File: src/rtl/counter_ctrl_pkg.sv
// rtl/counter_ctrl_pkg.sv - shared state encoding and default widths for counter_run_ctrl
package counter_ctrl_pkg;

    localparam int DEF_N      = 8;
    localparam int DEF_RUNS_W = 8;

    typedef enum logic [1:0] {
        ST_IDLE  = 2'd0,
        ST_CLEAR = 2'd1,
        ST_RUN   = 2'd2,
        ST_DONE  = 2'd3
    } state_t;

endpackage

File: src/rtl/counter_run_ctrl.sv
// rtl/counter_run_ctrl.sv - run controller for an N-bit up-counter: clear, count to target, pulse done
// Optional COUNTER_AUTO_RELOAD_EN: DONE returns to CLEAR so runs repeat until stop.
module counter_run_ctrl
    import counter_ctrl_pkg::*;
#(
    parameter int N      = DEF_N,
    parameter int RUNS_W = DEF_RUNS_W
) (
    input  logic              clk,
    input  logic              reset,
    input  logic              start,
    input  logic              stop,
    input  logic              pause,
    input  logic [N-1:0]      target,
    input  logic [N-1:0]      count,
    output logic              cnt_rst_n,
    output logic              cnt_en,
    output logic              busy,
    output logic              done,
    output logic [RUNS_W-1:0] runs
);

    state_t          state;
    state_t          next_state;
    logic [N-1:0]    target_q;
    logic            at_target;
    logic            accept;

    assign at_target = (count == target_q);
    assign accept    = (state == ST_IDLE) && (next_state == ST_CLEAR);

    always_comb begin
        next_state = state;
        cnt_en     = 1'b0;
        case (state)
            ST_IDLE: begin
                if (start && !stop) next_state = ST_CLEAR;
            end
            ST_CLEAR: begin
                next_state = stop ? ST_IDLE : ST_RUN;
            end
            ST_RUN: begin
                // Enable is not gated by stop: the counter may advance on the abort edge.
                cnt_en = !pause && !at_target;
                if (stop)                       next_state = ST_IDLE;
                else if (at_target && !pause)   next_state = ST_DONE;
            end
            ST_DONE: begin
`ifdef COUNTER_AUTO_RELOAD_EN
                next_state = stop ? ST_IDLE : ST_CLEAR;
`else
                next_state = ST_IDLE;
`endif
            end
            default: next_state = ST_IDLE;
        endcase
    end

    // Outputs are registered from next_state so they line up with the state they describe.
    always_ff @(posedge clk or negedge reset) begin
        if (!reset) begin
            state     <= ST_IDLE;
            target_q  <= '0;
            runs      <= '0;
            cnt_rst_n <= 1'b0;
            done      <= 1'b0;
            busy      <= 1'b0;
        end else begin
            state     <= next_state;
            cnt_rst_n <= (next_state != ST_CLEAR);
            done      <= (next_state == ST_DONE);
            busy      <= (next_state != ST_IDLE);
            if (accept) begin
                target_q <= target;
                runs     <= '0;
            end else if ((state == ST_DONE) && (runs != '1)) begin
                runs <= runs + RUNS_W'(1);
            end
        end
    end

endmodule
File: config.mk
export PLATFORM = ihp-sg13g2
export DESIGN_NAME = counter_run_ctrl
export DESIGN_NICKNAME = d
export VERILOG_FILES = /design/src/rtl/counter_ctrl_pkg.sv /design/src/rtl/counter_run_ctrl.sv
export SDC_FILE = /design/constraint.sdc
export NUM_CORES = 1
export LEC_CHECK = 0
export BUFFER_PORTS_ARGS = -buffer_cell sg13g2_buf_1
export CAP_MARGIN = 10
export CORE_UTILIZATION = 35
export CTS_CLUSTER_DIAMETER = 40
export CTS_CLUSTER_SIZE = 6
export DETAILED_ROUTE_END_ITERATION = 7
export SETUP_SLACK_MARGIN = 0.15
export SYNTH_ARGS = -nofsm -noshare
export SYNTH_HDL_FRONTEND = slang
export SYNTH_SLANG_ARGS = --single-unit
File: constraint.sdc
create_clock -name clk -period 1.38 [get_ports clk]
set_input_delay 0.276 -clock clk [delete_from_list [all_inputs] [get_ports clk]]
set_output_delay 0.276 -clock clk [all_outputs]
set_load 0.005 [all_outputs]
==> impl_metrics.toml, run 1 <==
[outcome]
status = "finished, final reports clean"

[floorplan]
die_h_um = 107
tap_cells = 0
rows = 18
coreArea_um2 = 4900
start_util_pct = 37.4
die_w_um = 107
pin_count = 33
die_area_um2 = 11500

[pwr]
p_sw_mw = 0.210
internal_power_mw = 1.11
clkPwrFrac_pct = 20.5
p_sw_share_pct = 15.9
combPwrFrac_pct = 9.8
pwr-share-seq_pct = 69.7
p_per_area_nw_per_um2 = 600
peakVddDrop_mv = 4.02
leakagePower_nw = 176

[placement]
gp_congestion = 0.494
place_inst = 126
placed_area_um2 = 2090
hpwlAfterDp_um = 2590
io_buffers = 32
place_ws_ns = 0.174

[drt]
post-route-drc-count = 0
drt-metal2-wl_um = 1700
wl_metal4_um = 30
drtIter0Drc = 29
routedWlPerCell_um = 24.4
dr.pass1.iters = 3
vias_per_cell = 5.61
drt.antenna.violating_nets = 0
vias = 757
drt_wl_total_um = 3290
dr_wl_metal3_um = 1560

[critical_path]
critPathKind = "reg2out"
setup.worst_path.start_class = "register"
cp_max_fo = 2
end_kind = "primary output"
cp_data_required_time_ns = 1.10
arrival_ns = 0.87

[sta]
rsz0062_at_grt = "yes"
drv_slew = 0
max_slew_margin_pct = 88.8
setup_ws_ns = 0.232
drv_fanout = 0
setup_violations = 0
fin_crit_sh_pct = 83.2
clock_skew_ns = 0.00155
period_needed_ns = 1.15
fin_hold_ws_ns = 0.270
tightestPinTransition_ns = 0.280
maxClockFrequency_mhz = 871
tns_ns = 0
hold_violations = 0

[global_route]
antenna_found_initial = 0
first_global_vias = 869
track_usage_pct = 4.37
grt_pass1_wl_um = 5260
overflow = 0
grt_max_degree = 9

[layout]
final_common_cell = "buf_1"
seqCellArea_um2 = 1030
area_delta_synth_final_pct = 20.4
insertedDiodeCount = 0
postLayoutCellArea_um2 = 2210
multiInputGateArea_um2 = 773
final_nets = 155
nFillCells = 303
layout-drive-gt1-share_pct = 10.4
final_cell_mix = "35 x buf_1, 19 x dfrbpq_1, 9 x xor2_1, 7 x inv_1, 7 x mux2_1"
finalNonFillerCells = 135

[clocking]
cts_made_buffers = 5
cts_root_buffer = "buf_4"
cts.clk_slew.worst_paths_ns = 0.04
clockBufferDepth = 2
clk_latency_ns = 0.19
clock_sinks = 21
postCtsHoldBufs = 0
cts_max_level = 2
cts_tree = "built"

[synth]
yosysSeqAreaShare_pct = 56.1
synth_area_per_cell_um2 = 19.9
post_synth_num_cell_types = 20
syn_nets = 113
synth-seq-cells = 21
synth_area_um2 = 1830
ys.warnings.count = 1
syn_inst = 92

[run]
drv_cap = 0

[min_path]
hold_class = "in2reg"
==> metrics by stage <==
step | utilization, % | total power, mW
3_3_place_gp | 42.6 | 1.05
4_1_cts | 44.8 | 1.34
5_1_grt | 45.1 | 1.38
6_report | 45.1 | 1.32
3_5_place_dp | 42.6 | 1.05
2_1_floorplan | - | 1.01
==> what timing repair did <==
| item | in CTS | in global routing |
|---|---|---|
| resized for setup | 1 | 3 |
| setup buffers | 1 | 0 |
| pin swaps | 1 | 3 |
| setup endpoints to repair | 1 | 1 |
==> cells by family (layout without fill, tap and decap cells) <==
logic type	count (synthesis)	in the layout	synth area share, %
and+or+nand+nor	35	35	18.6
DFF	21	21	56.1
AOI/OAI and AO/OA	12	12	6.13
xor gates and xnor gates	9	9	7.12
muxes	9	9	9.10
buffers and inverters	6	49	2.97
==> metal layers <==
layer,track usage (%),up-vias,part of all wire (%)
Metal5,0,-,0
Metal3,7.75,2,48
Metal4,0,0,0.91
Metal2,9.97,328,52
Metal1,-,427,-
==> registers in the layout, indices dropped and copies added, names as in the netlist <==
signal,cells
busy,1
cnt_rst_n,1
runs,8
target_q,8
state,2
done,1
==> synth_stat cells, drive strengths merged <==
master,instances,area (um^2)
nand2,4,29.0
a21oi,6,54.4
nor3,5,45.4
inv,4,21.8
a21o,1,12.7
nand3,4,36.3
nand2b,3,27.2
xor2,9,131
dfrbpq,21,1030
o21ai,5,45.4
and2,4,36.3
nand4,1,10.9
and4,4,58.1
nor2,6,43.5
buf,2,32.7
nor4,4,54.4
mux2,9,167
==> path summary, 6_finish.rpt <==
path | startpoint | to | slack (ns) | depth (start not counted)
max reg2reg | state[1]$_DFF_PN0_ | runs[7]$_DFFE_PN0P_ | 0.33 | 4
max | target_q[6]$_DFFE_PN0P_ | cnt_en | 0.23 | 5
min | stop | state[1]$_DFF_PN0_ | 0.27 | 2
max in group asynchronous | reset | target_q[3]$_DFFE_PN0P_ | 0.66 | 2
min reg2reg | target_q[6]$_DFFE_PN0P_ | target_q[6]$_DFFE_PN0P_ | 0.33 | 1
min in group asynchronous | reset | runs[7]$_DFFE_PN0P_ | 0.43 | 1
==> power by group through the flow <==
stage	Sequential (mW)	Combinational, mW	Clock, mW
floorplan	0.924	0.0815	0
global placement	0.930	0.121	0
detailed placement	0.931	0.123	0
CTS	0.921	0.130	0.287
global route	0.926	0.146	0.307
finish	0.922	0.130	0.272
==> critical path: stages, from the launching register on <==
cell and delay [ns]:
dfrbpq_1 0.19, xor2_1 0.10, nor4_2 0.15, nand2_1 0.09, and2_1 0.08, buf_1 0.07
==> final cells by class <==
class	count	area share, %
Sequential cell	21	46.8
Timing Repair Buffer	37	13.2
Clock inverter	3	0.740
Multi-Input combinational cell	65	35.0
Clock buffer	5	3.29
Inverter	4	0.986
Power figures use the tool's default switching activity.
==> inputs of run 2 (changes only) <==
==> constraint.sdc (replaced) <==
create_clock -name clk -period 1.1 [get_ports clk]
set_input_delay 0.22 -clock clk [delete_from_list [all_inputs] [get_ports clk]]
set_output_delay 0.22 -clock clk [all_outputs]
set_load 0.005 [all_outputs]
==> run 2 against run 1 <==
Effect of this change: the run now ends with negative setup slack unresolved; sequential cell count stayed put; register-to-register slack got worse by 0.19 ns; critical path type unchanged; core utilization increased by 2.1 points; highest routed layer is now Metal3.
==> impl_metrics.toml, run 2 (same netlist as run 1, synthesis figures left out) <==
[global_route]
grt_pass1_wl_um = 5280
first_global_vias = 825
grt-busiest-layer = "Metal2"
use_metal4_pct = 0
grt_max_degree = 9
use_metal2_pct = 10.5
overflow = 0
antenna_found_initial = 0
track_usage_pct = 4.33
grt_use_metal3_pct = 7.20

[critical_path]
arrival_ns = 0.89
setup.worst_path.start_class = "register"
cp_num_buf_inv = 1
cp_top_family = "simple AND/OR/NAND/NOR gates"
path_cells = "xor2_1 > nor4_2 > nand2_2 > and2_1 > buf_1"
end_kind = "primary output"
crit_path_max_incr_delay_ns = 0.19
cp_data_required_time_ns = 0.88
cp_max_fo = 2
critPathKind = "reg2out"
crit_slowest_cell = "dfrbpq_2"

[outcome]
violations = "negative setup slack"
status = "complete, but fails checks"

[layout]
layout-drive-gt1-share_pct = 18.5
area_delta_synth_final_pct = 25.9
finalNonFillerCells = 146
postLayoutCellArea_um2 = 2310
top_regs = "runs x8, target_q x8, state x2"
insertedDiodeCount = 0
final_cell_mix = "42 x buf_1, 12 x dfrbpq_1, 9 x xor2_1, 9 x dfrbpq_2"
final_util_pct = 47.1
final_common_cell = "buf_1"
nFillCells = 292
final_nets = 166

[clocking]
cts_tree = "built"
clock_sinks = 21
postCtsHoldBufs = 0
clk_latency_ns = 0.19
cts_root_buffer = "buf_4"
clockBufferDepth = 2
cts_made_buffers = 5
cts.clk_slew.worst_paths_ns = 0.04
cts_max_level = 2

[floorplan]
die_w_um = 107
tap_cells = 0
pin_count = 33
coreArea_um2 = 4900
start_util_pct = 37.4
die_area_um2 = 11500
die_h_um = 107
rows = 18

[placement]
gp_congestion = 0.472
place_inst = 131
io_buffers = 32
hpwlAfterDp_um = 2660
placed_area_um2 = 2100
place_ws_ns = 0.0239

[sta]
setup_violations = 1
drv_slew = 0
fin_hold_ws_ns = 0.207
period_needed_ns = 1.11
tightestPinTransition_ns = 0.174
setup_ws_ns = -0.0126
hold_violations = 0
rsz0062_at_grt = "yes"
drv_fanout = 0
clock_skew_ns = 0.00225
max_slew_margin_pct = 93.1
tns_ns = -0.0126
maxClockFrequency_mhz = 899
fin_crit_sh_pct = 101

[drt]
drtIter0Drc = 47
vias = 797
dr.pass1.iters = 4
routedWlPerCell_um = 23.3
vias_per_cell = 5.46
drt_wl_total_um = 3400
drt.antenna.violating_nets = 0
post-route-drc-count = 0

[pwr]
leakagePower_nw = 171
peakVddDrop_mv = 3.80
p_per_area_nw_per_um2 = 734
finalPower_mw = 1.70

[min_path]
hold_class = "in2reg"

[run]
drv_cap = 0
run 2: layout make-up:
class | count | area, um^2 | share of cell area, %
Timing Repair Buffer | 48 | 374 | 16.2
Sequential cell | 21 | 1050 | 45.2
Clock buffer | 5 | 72.6 | 3.14
Inverter | 4 | 21.8 | 0.943
Multi-Input combinational cell | 65 | 780 | 33.8
Clock inverter | 3 | 16.3 | 0.707
run 2: worst reg2reg max path, stage by stage, from the launching register on:
cell and delay, ns:
dfrbpq_2 0.19, xor2_1 0.10, nor4_2 0.17, nand2_2 0.09, buf_1 0.07, buf_1 0.06
buf_2 0.08, o21ai_1 0.07
run 2: repair_timing:
item / CTS / global route
setup endpoints to repair: 12 / 17
setup buffers: 3 / 4
pin swaps: 5 / 6
gates resized for setup: 8 / 9
gates cloned: 0 / 0
run 2: power by group:
group / internal [mW] / switching (mW) / total, mW
Clock: 0.176 / 0.174 / 0.350
Combinational: 0.106 / 0.0722 / 0.178
Sequential: 1.13 / 0.0344 / 1.17
run 2: worst paths after layout:
kind                                          from                       to  slack, ns  depth (start not counted)
hold reg to reg            target_q[3]$_DFFE_PN0P_  target_q[3]$_DFFE_PN0P_       0.33                          1
setup reg to reg           target_q[5]$_DFFE_PN0P_       state[0]$_DFF_PN0_       0.14                          7
max in group asynchronous                    reset           busy$_DFF_PN0_       0.56                          2
hold / removal                                stop       state[1]$_DFF_PN0_       0.21                          2
setup / recovery           target_q[5]$_DFFE_PN0P_                   cnt_en      -0.01                          5
min in group asynchronous                    reset      runs[2]$_DFFE_PN0P_       0.33                          1
run 2: layer usage:
metal	up-vias	wire length (um)
Metal5	-	0
Metal3	0	1510
Metal1	451	-
Metal2	346	1890
Metal4	0	0
==> inputs of run 3 (changes only) <==
--- a/config.mk
+++ b/config.mk
@@ -11,6 +11,7 @@
 export CTS_CLUSTER_DIAMETER = 40
 export CTS_CLUSTER_SIZE = 6
 export DETAILED_ROUTE_END_ITERATION = 7
+export PLACE_DENSITY = 0.63
 export SETUP_SLACK_MARGIN = 0.15
 export SYNTH_ARGS = -nofsm -noshare
 export SYNTH_HDL_FRONTEND = slang
==> run 3 against run 2 <==
Effect of this change: the flow now finishes without violations; sequential cell count unchanged; power about the same; combinational power is essentially flat; cell area decreased by 0.31%; clock power is essentially flat; global-route usage fell by 0.074 points; critical path type unchanged; largest cell class unchanged; highest routed layer is now Metal4.
==> impl_metrics.toml, run 3 (same netlist as run 1, synthesis figures left out) <==
[outcome]
status = "finished, final reports clean"

[global_route]
overflow = 0
grt_pass1_wl_um = 5160
antenna_found_initial = 0
grt_max_degree = 9
track_usage_pct = 4.26
first_global_vias = 808

[drt]
drt_wl_total_um = 3490
routedWlPerCell_um = 24.4
vias_per_cell = 5.61
vias = 802
drt.antenna.violating_nets = 0
dr.pass1.iters = 4
post-route-drc-count = 0
drtIter0Drc = 42

[sta]
max_slew_margin_pct = 93.5
drv_fanout = 0
fin_crit_sh_pct = 99.2
hold_violations = 0
setup_violations = 0
tightestPinTransition_ns = 0.164
maxClockFrequency_mhz = 916
setup_ws_ns = 0.00884
drv_slew = 0
period_needed_ns = 1.09
rsz0062_at_grt = "yes"
clock_skew_ns = 0.00367

[layout]
insertedDiodeCount = 0
final_cell_mix = "38 x buf_1, 12 x dfrbpq_1, 9 x xor2_1, 9 x dfrbpq_2"
area_delta_synth_final_pct = 25.5
finalNonFillerCells = 143
final_common_cell = "buf_1"
top_regs = "runs x8, target_q x8, state x2"
nFillCells = 302
layout-drive-gt1-share_pct = 19.6
postLayoutCellArea_um2 = 2300
final_util_pct = 47.0
final_nets = 163

[critical_path]
cp_data_required_time_ns = 0.88
r2r_setup_slack_ns = 0.19
r2r_cells = 4
arrival_ns = 0.87
r2r_end = "runs[5]$_DFFE_PN0P_"
end_kind = "primary output"
r2r-start = "state[0]$_DFF_PN0_"
critPathKind = "reg2out"
cp_max_fo = 2
setup.worst_path.start_class = "register"

[placement]
io_buffers = 32
place_ws_ns = 0.0524
place_inst = 128
placed_area_um2 = 2080
hpwlAfterDp_um = 2630
gp_congestion = 0.454

[pwr]
p_per_area_nw_per_um2 = 736
finalPower_mw = 1.70
peakVddDrop_mv = 3.73
leakagePower_nw = 172

[clocking]
cts_made_buffers = 5
cts_tree = "built"
clockBufferDepth = 2
clock_sinks = 21
cts.clk_slew.worst_paths_ns = 0.04
cts_root_buffer = "buf_4"
clk_latency_ns = 0.19
cts_max_level = 2

[floorplan]
rows = 18
tap_cells = 0
start_util_pct = 37.4
coreArea_um2 = 4900
die_h_um = 107
die_w_um = 107
die_area_um2 = 11500
pin_count = 33

[min_path]
hold_class = "in2reg"
holdPathStages = 2
min_from = "stop"
holdPathEnd = "state[1]$_DFF_PN0_"

[run]
drv_cap = 0
-- run 3: cell types whose count changed in the layout (fill, tap and decap cells not counted) --
cell and delta:
buf_1 -4, buf_8 +1, and4_1 -1, nor2_2 -1
and4_2 +1, nor2_1 +1
-- run 3: what timing repair did --
action	4_1_cts	5_1_grt
hold buffers	0	0
pin swaps	2	7
setup buffers	2	5
resized for setup	9	8
endpoints found under the setup margin	5	8
cloned	0	0
-- run 3: critical path, stage by stage (launching register included) --
cell and delay [ns]:
dfrbpq_2 0.19, xor2_1 0.10, nor4_2 0.16, nand2_2 0.08, and2_1 0.07, buf_1 0.07
-- run 3: worst max-delay path by stage --
stage	from	slack (ns)	end
after global placement	count[6]	0.08	cnt_en
after floorplan	state[0]$_DFF_PN0_	0.15	target_q[2]$_DFFE_PN0P_
after detailed placement	count[1]	0.05	cnt_en
after CTS	target_q[3]$_DFFE_PN0P_	-0.008	cnt_en
final	target_q[3]$_DFFE_PN0P_	0.009	cnt_en
after global routing	target_q[3]$_DFFE_PN0P_	-0.05	cnt_en
-- run 3: area by class of cell --
class	instances	area, um^2	share of cell area (%)
sequential	21	1050	45.4
multi-input combinational	65	778	33.8
timing repair buffer	45	368	16.0
clock buffer	5	72.6	3.15
inverter	4	21.8	0.946
clock inverter	3	16.3	0.709
-- run 3: where the power goes --
group          internal (mW)  switching (mW)  total (mW)
clock                  0.176           0.172       0.348
combinational          0.105          0.0729       0.178
sequential              1.13          0.0371        1.17
-- run 3: layer usage --
metal   GRT usage, %  up-vias  share of wire, %  routed length, um
Metal5             0        -                 0                  0
Metal3          6.00        6                38               1330
Metal2          11.8      356                61               2140
Metal1             -      440                 -                  -
Metal4             0        0              0.57                 20
-- run 3: through the flow --
stage | TNS (ns) | hold slack [ns]
5_1_grt | -0.0504 | 0.206
2_1_floorplan | 0 | 0.273
3_5_place_dp | 0 | 0.321
6_report | 0 | 0.213
3_3_place_gp | 0 | 0.318
4_1_cts | -0.00806 | 0.207
